File: src/rtl/pa_clic_pkg.sv
// Shared CLIC definitions: delivery FSM state encoding and default field widths.
package pa_clic_pkg;

    localparam logic [1:0] ST_IDLE    = 2'b00;
    localparam logic [1:0] ST_PRESENT = 2'b01;
    localparam logic [1:0] ST_HOLD    = 2'b10;

    localparam int PA_CLIC_PRIO_WIDTH = 6;
    localparam int PA_CLIC_ID_WIDTH   = 12;

endpackage

File: src/rtl/pa_clic_int_dlvr.sv
// CLIC interrupt delivery: registers the arbitration winner, presents it to the core with
// valid/ack, pulses a pending-clear on ack and blocks delivery for HOLD_CYC cycles.
// Optional in-place preemption of a presented interrupt: define CLIC_INT_PREEMPT_EN.
module pa_clic_int_dlvr
    import pa_clic_pkg::*;
#(
    parameter int PRIO_WIDTH = PA_CLIC_PRIO_WIDTH,
    parameter int ID_WIDTH   = PA_CLIC_ID_WIDTH,
    parameter int HOLD_CYC   = 2
) (
    input  logic                  clic_clk,
    input  logic                  cpurst_b,
    input  logic                  arb_req,
    input  logic [ID_WIDTH-1:0]   arb_id,
    input  logic [PRIO_WIDTH-1:0] arb_prio,
    input  logic                  arb_hv,
    input  logic [PRIO_WIDTH-1:0] int_thresh,
    input  logic                  core_int_ack,
    output logic                  clic_int_vld,
    output logic [ID_WIDTH-1:0]   clic_int_id,
    output logic [PRIO_WIDTH-1:0] clic_int_prio,
    output logic                  clic_int_hv,
    output logic                  pend_clr_vld,
    output logic [ID_WIDTH-1:0]   pend_clr_id
);

    localparam logic [3:0] HOLD_LOAD = 4'(HOLD_CYC - 1);

    logic [1:0]            r_state;
    logic [1:0]            w_state_next;
    logic [3:0]            r_hold_cnt;
    logic                  r_vld;
    logic [ID_WIDTH-1:0]   r_id;
    logic [PRIO_WIDTH-1:0] r_prio;
    logic                  r_hv;
    logic                  r_clr_vld;
    logic [ID_WIDTH-1:0]   r_clr_id;

    logic w_qual;
    logic w_hold_done;
    logic w_take;
    logic w_capture;
    logic w_preempt;

    assign w_qual      = arb_req && (arb_prio > int_thresh);
    assign w_take      = (r_state == ST_PRESENT) && core_int_ack;
    // The last hold cycle doubles as the idle decision so vld is low for exactly HOLD_CYC cycles.
    assign w_hold_done = (r_state == ST_HOLD) && (r_hold_cnt == 4'd0);
    assign w_capture   = w_qual && ((r_state == ST_IDLE) || w_hold_done);

`ifdef CLIC_INT_PREEMPT_EN
    assign w_preempt = (r_state == ST_PRESENT) && !core_int_ack && w_qual &&
                       (arb_prio > r_prio) && (arb_id != r_id);
`else
    assign w_preempt = 1'b0;
`endif

    always_comb begin
        w_state_next = r_state;
        case (r_state)
            ST_IDLE: begin
                if (w_qual) w_state_next = ST_PRESENT;
            end
            ST_PRESENT: begin
                if (core_int_ack)  w_state_next = ST_HOLD;
                else if (!w_qual)  w_state_next = ST_IDLE;
            end
            ST_HOLD: begin
                if (r_hold_cnt == 4'd0) w_state_next = w_qual ? ST_PRESENT : ST_IDLE;
            end
            default: w_state_next = ST_IDLE;
        endcase
    end

    always_ff @(posedge clic_clk or negedge cpurst_b) begin
        if (!cpurst_b) begin
            r_state    <= ST_IDLE;
            r_hold_cnt <= 4'd0;
            r_vld      <= 1'b0;
            r_id       <= '0;
            r_prio     <= '0;
            r_hv       <= 1'b0;
            r_clr_vld  <= 1'b0;
            r_clr_id   <= '0;
        end else begin
            r_state   <= w_state_next;
            r_vld     <= (w_state_next == ST_PRESENT);
            r_clr_vld <= w_take;
            if (w_take) begin
                r_clr_id <= r_id;
            end
            if (w_capture || w_preempt) begin
                r_id   <= arb_id;
                r_prio <= arb_prio;
                r_hv   <= arb_hv;
            end
            if (w_take) begin
                r_hold_cnt <= HOLD_LOAD;
            end else if ((r_state == ST_HOLD) && (r_hold_cnt != 4'd0)) begin
                r_hold_cnt <= r_hold_cnt - 4'd1;
            end
        end
    end

    assign clic_int_vld  = r_vld;
    assign clic_int_id   = r_id;
    assign clic_int_prio = r_prio;
    assign clic_int_hv   = r_hv;
    assign pend_clr_vld  = r_clr_vld;
    assign pend_clr_id   = r_clr_id;

endmodule

File: config.mk
export PLATFORM = ihp-sg13g2
export DESIGN_NAME = pa_clic_int_dlvr
export DESIGN_NICKNAME = d
export VERILOG_FILES = /design/src/rtl/pa_clic_pkg.sv /design/src/rtl/pa_clic_int_dlvr.sv
export SDC_FILE = /design/constraint.sdc
export NUM_CORES = 1
export LEC_CHECK = 0
export BUFFER_PORTS_ARGS = -buffer_cell sg13g2_buf_2
export CAP_MARGIN = 25
export CORE_UTILIZATION = 30
export CTS_CLUSTER_DIAMETER = 100
export DETAILED_ROUTE_END_ITERATION = 16
export HOLD_SLACK_MARGIN = 0.1
export PLACE_DENSITY_LB_ADDON = 0.08
export SLEW_MARGIN = 10
export SYNTH_ARGS = -nofsm -noshare
export SYNTH_HDL_FRONTEND = slang
export SYNTH_SLANG_ARGS = --single-unit
export TNS_END_PERCENT = 100
File: constraint.sdc
create_clock -name clic_clk -period 1.44 [get_ports clic_clk]
set_input_delay 0.288 -clock clic_clk [delete_from_list [all_inputs] [get_ports clic_clk]]
set_output_delay 0.288 -clock clic_clk [all_outputs]
set_load 0.01 [all_outputs]
File: ihp-sg13g2_excerpts/config.mk
# Some lines of ihp-sg13g2/config.mk
# The design's config.mk overrides what is set with ?=.
export DONT_USE_CELLS += \
sg13g2_lgcp_1 \
sg13g2_sighold \
sg13g2_slgcp_1 \
sg13g2_dfrbp_2
export MIN_ROUTING_LAYER    ?= Metal2
export MAX_ROUTING_LAYER    ?= Metal5
File: ihp-sg13g2_excerpts/tech.lef
# Some lines of ihp-sg13g2/lef/sg13g2_tech.lef
LAYER Metal2
  TYPE ROUTING ;
  DIRECTION VERTICAL ;
  PITCH 0.48 ;
  WIDTH 0.20 ;
END Metal2
LAYER Metal3
  TYPE ROUTING ;
  DIRECTION HORIZONTAL ;
  PITCH 0.42 ;
  WIDTH 0.20 ;
END Metal3
LAYER Metal4
  TYPE ROUTING ;
  DIRECTION VERTICAL ;
  PITCH 0.48 ;
  WIDTH 0.20 ;
END Metal4
LAYER Metal5
  TYPE ROUTING ;
  DIRECTION HORIZONTAL ;
  PITCH 0.42 ;
  WIDTH 0.20 ;
END Metal5
# Some lines of ihp-sg13g2/lef/sg13g2_stdcell.lef
SITE CoreSite
  CLASS CORE ;
  SIZE 0.48 BY 3.78 ;
END CoreSite
File: ihp-sg13g2_excerpts/setRC.tcl
# Some lines of ihp-sg13g2/setRC.tcl
# Resistance in kohm and capacitance in pF, per um of wire. Final timing uses extracted values instead.
set_layer_rc -layer Metal2 -resistance 2.53519E-03 -capacitance 1.69121E-04
set_layer_rc -layer Metal3 -resistance 1.54329E-03 -capacitance 1.82832E-04
set_layer_rc -layer Metal4 -resistance 6.31424E-04 -capacitance 1.66454E-04
set_layer_rc -layer Metal5 -resistance 6.84051E-04 -capacitance 8.57431E-05
set_wire_rc -signal -resistance 2.07259E-03 -capacitance 1.73072E-04
set_wire_rc -clock -resistance 2.48603E-03 -capacitance 1.44812E-04
File: ihp-sg13g2_excerpts/cells.lib
/* Excerpt of the cell library that the flow read, with its values unchanged. Cells: for some kinds
   of gate, the type with the most total area after synthesis of the first run. It also covers part
   of the worst setup path after synthesis of the first run. Some of that path's arcs have their
   delay table, with only the index points near the path's slews and loads. Of an arc's conditions,
   only those that set its delay on the path are kept. Other cells, attributes and tables are
   omitted. */
/* ihp-sg13g2/lib/sg13g2_stdcell_typ_1p20V_25C.lib */
library (sg13g2_stdcell_typ_1p20V_25C) {
  delay_model : table_lookup;
  capacitive_load_unit (1,pf);
  leakage_power_unit : "1pW";
  time_unit : "1ns";
  voltage_unit : "1V";
  nom_temperature : 25;
  nom_voltage : 1.2;
  operating_conditions (sg13g2_stdcell_typ_1p20V_25C) {
    process : 1;
    temperature : 25;
    voltage : 1.2;
  }
  lu_table_template (TIMING_DELAY_7x7ds1) {
    variable_1 : input_net_transition;
    variable_2 : total_output_net_capacitance;
  }
  cell (sg13g2_a221oi_1) {
    area : 14.5152;
    pin (Y) {
      direction : "output";
      function : "!((A1*A2)+(B1*B2)+C1)";
      timing () {
        related_pin : "B2";
        timing_sense : negative_unate;
        timing_type : combinational;
        when : "(A1 * !A2 * B1 * !C1)";
        cell_rise (TIMING_DELAY_7x7ds1) {
          index_1 ("0.0186, 0.0966, 0.174");
          index_2 ("0.001, 0.0234");
          values ( \
            "0.107336, 0.3069", \
            "0.136267, 0.33759", \
            "0.157489, 0.364341" \
          );
        }
      }
    }
    pin (A1) {
      direction : "input";
      capacitance : 0.00296655;
    }
    pin (A2) {
      direction : "input";
      capacitance : 0.00300247;
    }
    pin (B1) {
      direction : "input";
      capacitance : 0.00292453;
    }
    pin (B2) {
      direction : "input";
      capacitance : 0.00302059;
    }
    pin (C1) {
      direction : "input";
      capacitance : 0.0028559;
    }
  }
  cell (sg13g2_buf_16) {
    area : 45.36;
    cell_leakage_power : 1385.39;
    pin (X) {
      direction : "output";
      function : "A";
      timing () {
        related_pin : "A";
        timing_sense : positive_unate;
        timing_type : combinational;
        cell_fall (TIMING_DELAY_7x7ds1) {
          index_1 ("0.0186, 0.0966");
          index_2 ("0.001, 0.3744");
          values ( \
            "0.0631229, 0.12956", \
            "0.100157, 0.167888" \
          );
        }
      }
    }
    pin (A) {
      direction : "input";
      capacitance : 0.0170499;
    }
  }
  cell (sg13g2_dfrbpq_1) {
    area : 48.9888;
    cell_leakage_power : 510.516;
    pin (Q) {
      direction : "output";
      function : "IQ";
    }
    pin (CLK) {
      direction : "input";
      capacitance : 0.00276968;
    }
    pin (D) {
      direction : "input";
      capacitance : 0.00141962;
    }
    pin (RESET_B) {
      direction : "input";
      capacitance : 0.00508666;
    }
    ff (IQ,IQN) {
      clear : "RESET_B'";
      clocked_on : "CLK";
      next_state : "D";
    }
  }
  cell (sg13g2_mux2_1) {
    area : 18.144;
    cell_leakage_power : 246.339;
    pin (X) {
      direction : "output";
      function : "(!S*A0)+(S*A1)";
      timing () {
        related_pin : "S";
        timing_sense : negative_unate;
        timing_type : combinational;
        when : "(A0 * !A1)";
        cell_rise (TIMING_DELAY_7x7ds1) {
          index_1 ("0.0186, 0.0966, 0.174");
          index_2 ("0.001, 0.0234");
          values ( \
            "0.115562, 0.184804", \
            "0.148863, 0.218209", \
            "0.169573, 0.238893" \
          );
        }
      }
    }
    pin (A0) {
      direction : "input";
      capacitance : 0.00278055;
    }
    pin (A1) {
      direction : "input";
      capacitance : 0.00288461;
    }
    pin (S) {
      direction : "input";
      capacitance : 0.00505031;
    }
  }
  cell (sg13g2_nand2b_1) {
    area : 9.072;
    cell_leakage_power : 128.618;
    pin (Y) {
      direction : "output";
      function : "!(!A_N*B)";
      timing () {
        related_pin : "A_N";
        timing_sense : positive_unate;
        timing_type : combinational;
        cell_fall (TIMING_DELAY_7x7ds1) {
          index_1 ("0.0186, 0.0966");
          index_2 ("0.001, 0.0234, 0.039");
          values ( \
            "0.0626503, 0.158686, 0.222765", \
            "0.0948581, 0.191487, 0.25572" \
          );
        }
      }
    }
    pin (A_N) {
      direction : "input";
      capacitance : 0.00224218;
    }
    pin (B) {
      direction : "input";
      capacitance : 0.00302537;
    }
  }
}
# Cells and area after synthesis of the first run, for the excerpt's cell types
synth_cells_by_type:
  columns: ["lib_cell", "count", "total_area_um2"]
  rows:
  - ["dfrbpq_1", 38, 1861.6]
  - ["mux2_1", 31, 562.5]
  - ["nand2b_1", 6, 54.4]
  - ["buf_16", 1, 45.4]
  - ["a221oi_1", 1, 14.5]
  - ["other types (18)", 36, 328.4]
  - ["all cells", 113, 2866.7]

# Slew, load and delay along the worst setup path after synthesis of the first run
# Ideal clock, no wire load.
synth_path_start:
  path_type: "in2reg"
  port_arrival_ns: 0.2880
synth_arcs:
  columns: ["lib_cell", "arc", "edge_in_out", "input_slew_ns", "fanout", "output_load_pF", "cell_delay_ns", "out_arrival_ns"]
  rows:
  - ["nand2b_1", "A_N to Y", "fall to fall", 0.0000, 2, 0.0058, 0.0754, 0.3634]
  - ["a221oi_1", "B2 to Y", "fall to rise", 0.0480, 1, 0.0029, 0.1354, 0.4989]
  - ["nor4_1", "D to Y", "rise to fall", 0.1075, 2, 0.0055, 0.0683, 0.5671]
  - ["or4_1", "B to X", "fall to fall", 0.0525, 1, 0.0084, 0.2217, 0.7888]
  - ["buf_8", "A to X", "fall to fall", 0.0594, 10, 0.0618, 0.1041, 0.8929]
  - ["buf_16", "A to X", "fall to fall", 0.0395, 10, 0.0500, 0.0818, 0.9747]
  - ["mux2_1", "S to X", "fall to rise", 0.0260, 1, 0.0014, 0.1200, 1.0947]
synth_path_end:
  arrival_time_ns: 1.0947
  t_required_ns: 1.3216
  slack_ns: 0.2270

==> results of run 1 <==
[power by group through the flow]
stage	registers, uW	clock network (uW)	logic (uW)
CTS	2290	483	925
global route	2330	519	989
detailed placement	2310	0	923
global placement	2300	0	920
floorplan	2350	0	412
finish	2280	468	896
[cell usage after synthesis, types with 2 or more instances]
master    instances  area [sq um]
mux2_1           31         562.5
and2_1            2         18.14
nand2_1           3         21.77
dfrbpq_1         38          1862
o21ai_1           4         36.29
inv_1             7         38.10
nor2_1            4         29.03
nand2b_1          6         54.43
or4_1             2         29.03
buf_1             2         14.52
nor3_1            2         18.14
[cell families (layout without fill, tap and decap cells)]
kind of cell | after synthesis | in the layout | synth area share, %
buffers and inverters | 11 | 90 | 4.241
XOR/XNOR | 1 | 1 | 0.5063
flip-flops | 38 | 38 | 64.94
AO/OA/AOI/OAI | 7 | 7 | 2.467
AND/OR/NAND/NOR | 25 | 25 | 8.228
multiplexers | 31 | 31 | 19.62
[final timing paths]
path                                                end  cells past startpoint  slack (ps)                       from
max reg2reg                  clic_int_id[1]$_DFFE_PN0P_                      5         290  r_hold_cnt[1]$_DFFE_PN0P_
max in group asynchronous  clic_int_prio[3]$_DFFE_PN0P_                      3         770                   cpurst_b
min                          clic_int_id[8]$_DFFE_PN0P_                      2         250                  arb_id[8]
max                          clic_int_id[1]$_DFFE_PN0P_                      5         290  r_hold_cnt[1]$_DFFE_PN0P_
min reg2reg                   r_hold_cnt[3]$_DFFE_PN0P_                      1         280  r_hold_cnt[3]$_DFFE_PN0P_
min in group asynchronous    pend_clr_id[2]$_DFFE_PN0P_                      1         290                   cpurst_b
[per-layer routing]
metal   vias up  wire, um  part of all wire [%]  track usage, %
Metal1      580         -                     -               -
Metal2      434      3105                    56           11.40
Metal3        6      2384                    43           7.388
Metal4        0        36                  0.65               0
Metal5        -         0                     0               0
[worst max-delay path, stage by stage (launching register included)]
cell and delay [ps]:
dfrbpq_1 200, or4_1 220, and2_1 110, or4_1 200, buf_2 150, mux2_1 150
[placed cells by master (no fill, tap or decap), drive strengths merged]
master / synthesis / routed
nand2b: 6 / 6
a22oi: 1 / 1
inv: 7 / 9
a221oi: 1 / 1
and2: 2 / 2
nor2b: 1 / 1
nand2: 3 / 3
nor2: 4 / 4
xnor2: 1 / 1
buf: 4 / 81
dfrbpq: 38 / 38
nor4: 1 / 1
nand4: 1 / 1
mux2: 31 / 31
and3: 1 / 1
nand3: 1 / 1
or4: 2 / 2
nand3b: 1 / 1
o21ai: 4 / 4
a21oi: 1 / 1
nor3: 2 / 2
[area by class of cell]
cell class	count	area (sq um)	area share, %
inverters	7	38.10	1.069
clock buffers	9	130.6	3.666
flip-flops and latches	38	1862	52.24
repair buffers	72	638.7	17.92
clock inverters	2	10.89	0.3055
multi-input cells	64	883.6	24.80
[sequential cells by signal, summed over array words and instances, names as in the netlist]
name	cells
clic_int_hv	1
clic_int_id	12
clic_int_prio	6
clic_int_vld	1
pend_clr_id	12
pend_clr_vld	1
r_hold_cnt	4
r_state	1
[through the flow]
stage	total power (uW)	instances	setup WS, ps
after floorplan	2757	113	227.0
after global placement	3216	181	99.02
after detailed placement	3232	181	82.14
after CTS	3704	192	266.7
after global routing	3842	192	175.4
final	3645	192	286.5
==> metrics.yaml, run 1 <==
hold_path:
  hp-class: "in -> reg"
timing:
  max-slew-margin-rel_pct: 91.12
  drv_fanout: 0
  tightestPinTransition_ps: 222.6
  max_clock_freq_mhz: 866.9
  hold_viol_final: 0
  tns_ps: 0
  setup_violations: 0
  finClkSkew_ps: 4.585
  slew_violations: 0
  period_share_pct: 80.11
  rsz0062_at_grt: "false"
  period_minus_slack_ps: 1154
  whs_ps: 250.9
logic_synthesis:
  synth_flop_cell: "dfrbpq_1"
  seq_area_frac_synth_pct: 64.94
  syn_nets: 142
  synthDistinctLibCells: 23
  synth_area_sq_um: 2867
  ys_ff_latch: 38
  syn_avg_cell_area_sq_um: 25.37
  ys_warn_count: 1
  synth_cells: 113
cells_and_area:
  utilization_pct: 38.70
  fin_nets: 221
  post-route-cell-area_sq_um: 3563
  syn_to_final_growth_pct: 24.30
  nFillCells: 585
  n_antenna_cell: 0
  drive_gt1_share_pct: 38.02
power_and_ir_drop:
  netSwitchingPower_uw: 785.6
  swShare_pct: 21.55
  vdd_drop_max_mv: 5.139
  comb_power_share_pct: 24.6
  power.leakage_uw: 0.3717
  sequentialPowerShare_pct: 62.6
  clockPowerShare_pct: 12.8
  p_per_area_nw_per_um2: 1023
  intPower_uw: 2859
floorplan:
  initial_core_util_pct: 31.13
  die_y_um: 132.8
  die-area_sq_um: 17620
  nWellTaps: 0
  core_area_sq_um: 9208
  rows: 25
  die_w_um: 132.8
  ioPinCount: 62
place:
  io_buffer_count: 61
  placed_area_sq_um: 3422
  gp_congestion: 0.4999
  place_hpwl_um: 4534
global_routing:
  grt_pass1_wl_um: 8294
  grt_max_degree: 9
  grt_overflow: 0
  grt_usage_pct: 4.579
  antenna_found_initial: 0
  grt_pass1_vias: 1206
clock_tree:
  cts_setup_buffers: 0
  worstSkewPairLatency_ps: 220
  cts_tree: "built"
  root_buffer: "buf_4"
  clk_pin_slew_ps: 40
  cts_num_sinks: 38
  cts_resized: 0
  hold_buffers: 0
  htreeDepth: 3
  numCtsBuffers: 9
  clockBufferDepth: 2
outcome:
  status: "finished clean"
route:
  drt_iter0_drc: 46
  ant_nets: 0
  wire_per_inst_um: 28.78
  drc: 0
  vias: 1020
  drt-pass1-iter-count: 3
  vias_per_cell: 5.313
  wl_um: 5526
worst_setup_path:
  critPathMaxFanout: 8
  cp-start-kind: "flop"
  cp.arrival_ps: 1260
  worstPathRequired_ps: 1550
  cp-end-kind: "flop"
  crit_type: "reg -> reg"
job:
  cap_violations: 0
Power figures use the tool's default switching activity.
==> run 2, diff against run 1 <==
clock period = 1.1 ns   (was 1.44 ns; I/O delays follow)
==> run 2 against run 1 <==
Compared with the run above:
- clock skew down 1.5 ps
- routed wire length up 6.5%
- worst setup slack worse by 330 ps
- maximum frequency up 0.65%
- via count up 9.8%
- critical endpoint is now clic_int_id[9]$_DFFE_PN0P_
- the run now ends with setup timing unresolved
- sequential power up 31%
- hold slack worse by 62 ps
==> metrics.yaml, run 2 (synthesized netlist as in run 1, its figures left out) <==
worst_setup_path:
  rrSetupSlack_ps: -50
  max_stage_delay_ps: 220
  cp.arrival_ps: 1250
  crit_path_top_delay_cell: "or4_1"
  worstPathRequired_ps: 1200
  crit_type: "reg -> reg"
  timing.rr.end: "clic_int_id[9]$_DFFE_PN0P_"
  rr_startpoint: "r_hold_cnt[1]$_DFFE_PN0P_"
  cp-end-kind: "flop"
  cp_cell_sequence: "or4_1, and2_1, or4_1, buf_8, buf_8, mux2_1"
  cp-start-kind: "flop"
  critPathMaxFanout: 5
  reg2reg_depth: 6
cells_and_area:
  syn_to_final_growth_pct: 32.28
  n_antenna_cell: 0
  utilization_pct: 41.18
  final_cells: 212
  drive_gt1_share_pct: 35.38
  fin_nets: 241
  final_common_cell: "buf_2"
  layout_common_cells: "buf_2, dfrbpq_1, mux2_1"
power_and_ir_drop:
  p_per_area_nw_per_um2: 1288
  vdd_drop_max_mv: 6.788
  p_total_uw: 4883
  power.leakage_uw: 0.3610
clock_tree:
  clockBufferDepth: 2
  root_buffer: "buf_4"
  clk_pin_slew_ps: 40
  hold_buffers: 0
  cts_num_sinks: 38
  cts_tree: "built"
  htreeDepth: 3
  worstSkewPairLatency_ps: 220
  numCtsBuffers: 9
global_routing:
  grt_pass1_wl_um: 8978
  grt_usage_pct: 4.810
  grt_max_degree: 9
  antenna_found_initial: 0
  grt_pass1_vias: 1269
  grt_overflow: 0
floorplan:
  die_y_um: 132.8
  rows: 25
  die_w_um: 132.8
  initial_core_util_pct: 31.13
  nWellTaps: 0
  ioPinCount: 62
  die-area_sq_um: 17620
  core_area_sq_um: 9208
timing:
  drv_fanout: 0
  max_clock_freq_mhz: 872.5
  rsz0062_at_grt: "true"
  tightestPinTransition_ps: 239.2
  layout_setup_ws_ps: -46.12
  period_share_pct: 104.2
  setup_violations: 19
  tns_ps: -674.6
  max-slew-margin-rel_pct: 90.46
  slew_violations: 0
  period_minus_slack_ps: 1146
  hold_viol_final: 0
  finClkSkew_ps: 3.096
route:
  wl_um: 5885
  drc: 0
  ant_nets: 0
  vias_per_cell: 5.283
  drt_iter0_drc: 44
  drt-pass1-iter-count: 3
  vias: 1120
  wire_per_inst_um: 27.76
hold_path:
  holdPathEnd: "clic_int_id[3]$_DFFE_PN0P_"
  hp-start: "arb_id[3]"
  hp-class: "in -> reg"
  holdPathStages: 2
outcome:
  violations: "setup timing"
  status: "finished with violations"
place:
  place_hpwl_um: 4770
  io_buffer_count: 61
  gp_congestion: 0.5101
  dp_cells: 197
job:
  cap_violations: 0
## run 2: cell count changes in the layout (fill, tap and decap cells not counted), sizes merged
cell | previous run | this run
buf | 81 | 101
## run 2: area by class of cell
cell class / instances / area [sq um]
inverter: 7 / 38.10
sequential: 38 / 1862
clock buffer: 9 / 130.6
multi-input combinational: 64 / 883.6
timing repair buffer: 92 / 867.3
clock inverter: 2 / 10.89
fill: 572 / 5416
## run 2: worst max-delay path: cells and delay by family, from the launching register on
family	cells	cell delay, ps
simple gates	3	540
mux	1	130
buf+inv	2	180
flops	1	180
## run 2: how the worst max path moves through the flow
stage,startpoint,endpoint,slack (ps),cells after the start
floorplan,int_thresh[0],clic_int_id[10]$_DFFE_PN0P_,-3,7
global placement,int_thresh[0],clic_int_id[1]$_DFFE_PN0P_,-160,7
detailed placement,int_thresh[0],clic_int_hv$_DFFE_PN0P_,-200,7
CTS,r_hold_cnt[1]$_DFFE_PN0P_,clic_int_prio[3]$_DFFE_PN0P_,-40,6
global route,r_hold_cnt[1]$_DFFE_PN0P_,clic_int_prio[3]$_DFFE_PN0P_,-80,6
finish,r_hold_cnt[1]$_DFFE_PN0P_,clic_int_id[9]$_DFFE_PN0P_,-50,6
## run 2: layer usage
| layer | up-vias | global-route usage [%] | wire length (um) |
|---|---|---|---|
| Metal5 | - | 0 | 0 |
| Metal4 | 0 | 0 | 20 |
| Metal3 | 4 | 7.570 | 2612 |
| Metal2 | 498 | 12.23 | 3253 |
| Metal1 | 618 | - | - |
## run 2: metrics by stage
stage	setup slack (ps)	hold WS [ps]	cell area, sq um
5_1_grt	-77.88	166.7	3792
6_report	-46.12	188.8	3792
3_5_place_dp	-204.2	309.0	3544
3_3_place_gp	-159.4	308.8	3544
4_1_cts	-43.38	176.9	3790
2_1_floorplan	-2.663	257.8	2867
## run 2: report_power, final
group	internal [uW]	switching (uW)	total, uW
sequential	2740	240	2980
clock	305	309	615
combinational	787	505	1290
## run 2: what timing repair did
| action | 4_1_cts | 5_1_grt |
|---|---|---|
| pin swaps | 2 | 2 |
| endpoints found under the setup margin | 18 | 19 |
| setup buffers | 4 | 0 |
| resized for setup | 7 | 1 |
==> run 3, diff against run 2 <==
CORE_MARGIN = 22   (was default)
==> run 3 against run 2 <==
Compared with the run above:
- the run still ends with setup timing unresolved
- maximum frequency is 1.2% higher
- routed wire length increased by 2.8%
- hold slack got worse by 7.5 ps
- total power shrank 0.65%
- sequential share of layout area grew 0.84 points
- critical endpoint is now clic_int_prio[2]$_DFFE_PN0P_
- largest power group unchanged
==> metrics.yaml, run 3 (synthesized netlist as in run 1, its figures left out) <==
route:
  wl_um: 6052
  wire_per_inst_um: 28.55
  vias_per_cell: 5.321
  drc: 0
  drt-pass1-iter-count: 4
  drt_iter0_drc: 50
  ant_nets: 0
  vias: 1128
global_routing:
  grt_pass1_vias: 1275
  grt_usage_pct: 4.407
  grt_max_degree: 9
  antenna_found_initial: 0
  grt_pass1_wl_um: 9043
  grt_overflow: 0
timing:
  finClkSkew_ps: 2.399
  layout_setup_ws_ps: -32.51
  drv_fanout: 0
  max-slew-margin-rel_pct: 91.12
  slew_violations: 0
  max_clock_freq_mhz: 883.0
  setup_violations: 19
  tightestPinTransition_ps: 222.6
  whs_ps: 181.3
  rsz0062_at_grt: "true"
  period_minus_slack_ps: 1133
  hold_viol_final: 0
  period_share_pct: 103.0
  tns_ps: -459.5
cells_and_area:
  multi_input_area_sq_um: 883.6
  drive_gt1_share_pct: 34.43
  nFillCells: 588
  fin_nets: 241
  final_common_cell: "buf_2"
  regArea_sq_um: 1862
  syn_to_final_growth_pct: 30.06
  n_antenna_cell: 0
  layout_common_cells: "buf_2, dfrbpq_1, mux2_1"
place:
  place_hpwl_um: 4882
  gp_congestion: 0.5267
  io_buffer_count: 61
worst_setup_path:
  crit_type: "reg -> reg"
  timing.rr.end: "clic_int_prio[2]$_DFFE_PN0P_"
  cp-start-kind: "flop"
  critPathMaxFanout: 5
  worstPathRequired_ps: 1210
  reg2reg_depth: 5
  cp-end-kind: "flop"
  critPathLaunch: "r_hold_cnt[1]$_DFFE_PN0P_"
  rrSetupSlack_ps: -30
  cp.arrival_ps: 1250
  rr_startpoint: "r_hold_cnt[1]$_DFFE_PN0P_"
floorplan:
  initial_core_util_pct: 31.13
  nWellTaps: 0
  die_y_um: 141.8
  die-area_sq_um: 20090
  ioPinCount: 62
  die_w_um: 141.8
  core_area_sq_um: 9208
  rows: 25
outcome:
  status: "finished with violations"
  violations: "setup timing"
clock_tree:
  cts_tree: "built"
  root_buffer: "buf_4"
  clockBufferDepth: 2
  htreeDepth: 3
  worstSkewPairLatency_ps: 230
  cts_num_sinks: 38
  clk_pin_slew_ps: 40
  numCtsBuffers: 9
power_and_ir_drop:
  p_per_area_nw_per_um2: 1301
  vdd_drop_max_mv: 9.234
  power.leakage_uw: 0.3610
hold_path:
  holdPathStages: 2
  holdPathEnd: "clic_int_id[11]$_DFFE_PN0P_"
  hp-start: "arb_id[11]"
  hp-class: "in -> reg"
job:
  cap_violations: 0
[run 3: how the worst max path moves through the flow]
stage                                   end  slack, ps  cells past startpoint
2_1_floorplan   clic_int_id[10]$_DFFE_PN0P_         -3                      7
3_3_place_gp     clic_int_id[6]$_DFFE_PN0P_       -130                      7
3_5_place_dp     clic_int_id[9]$_DFFE_PN0P_       -160                      7
4_1_cts        clic_int_prio[4]$_DFFE_PN0P_        -60                      5
5_1_grt          clic_int_id[9]$_DFFE_PN0P_       -110                      5
6_report       clic_int_prio[2]$_DFFE_PN0P_        -30                      5
[run 3: power breakdown]
group | internal [uW] | total [uW] | switching, uW
combinational | 751 | 1250 | 503
sequential | 2740 | 2970 | 236
clock | 305 | 624 | 319
total | 3790 | 4850 | 1060
[run 3: worst max-delay path: stages, from the launching register on]
cell and delay (ps):
dfrbpq_1 180, or4_1 220, and2_1 100, or4_1 260
buf_4 130, mux2_1 130
[run 3: final cells by class]
type | instances | area share, %
repair buffers | 92 | 21.56
clock inverters | 2 | 0.2920
inverters | 7 | 1.022
multi-input cells | 64 | 23.70
clock buffers | 9 | 3.504
flip-flops and latches | 38 | 49.93
[run 3: what timing repair did]
item	in CTS	in global routing
hold endpoints to repair	0	0
setup buffers	0	2
resized for setup	2	0
setup endpoints to repair	19	19
pin swaps	1	2
hold buffers	0	0
[run 3: metal layers]
layer   share of wire, %  up-vias  wire length, um  global-route usage [%]
Metal4              0.38        0               23                       0
Metal3                47        8             2843                   7.321
Metal5                 0        -                0                       0
Metal2                53      502             3185                   10.71
Metal1                 -      618                -                       -
[run 3: per-stage QoR]
stage	worst slack, ps	utilization (%)	instance area, sq um	power [uW]	std cells
final	-32.51	40.49	3729	4851	212
after global routing	-109.7	40.49	3729	5108	212
after CTS	-61.89	40.34	3714	4914	210
after detailed placement	-165.0	38.68	3562	4273	199
after global placement	-132.5	38.68	3562	4261	199
after floorplan	-2.663	-	2867	3609	113
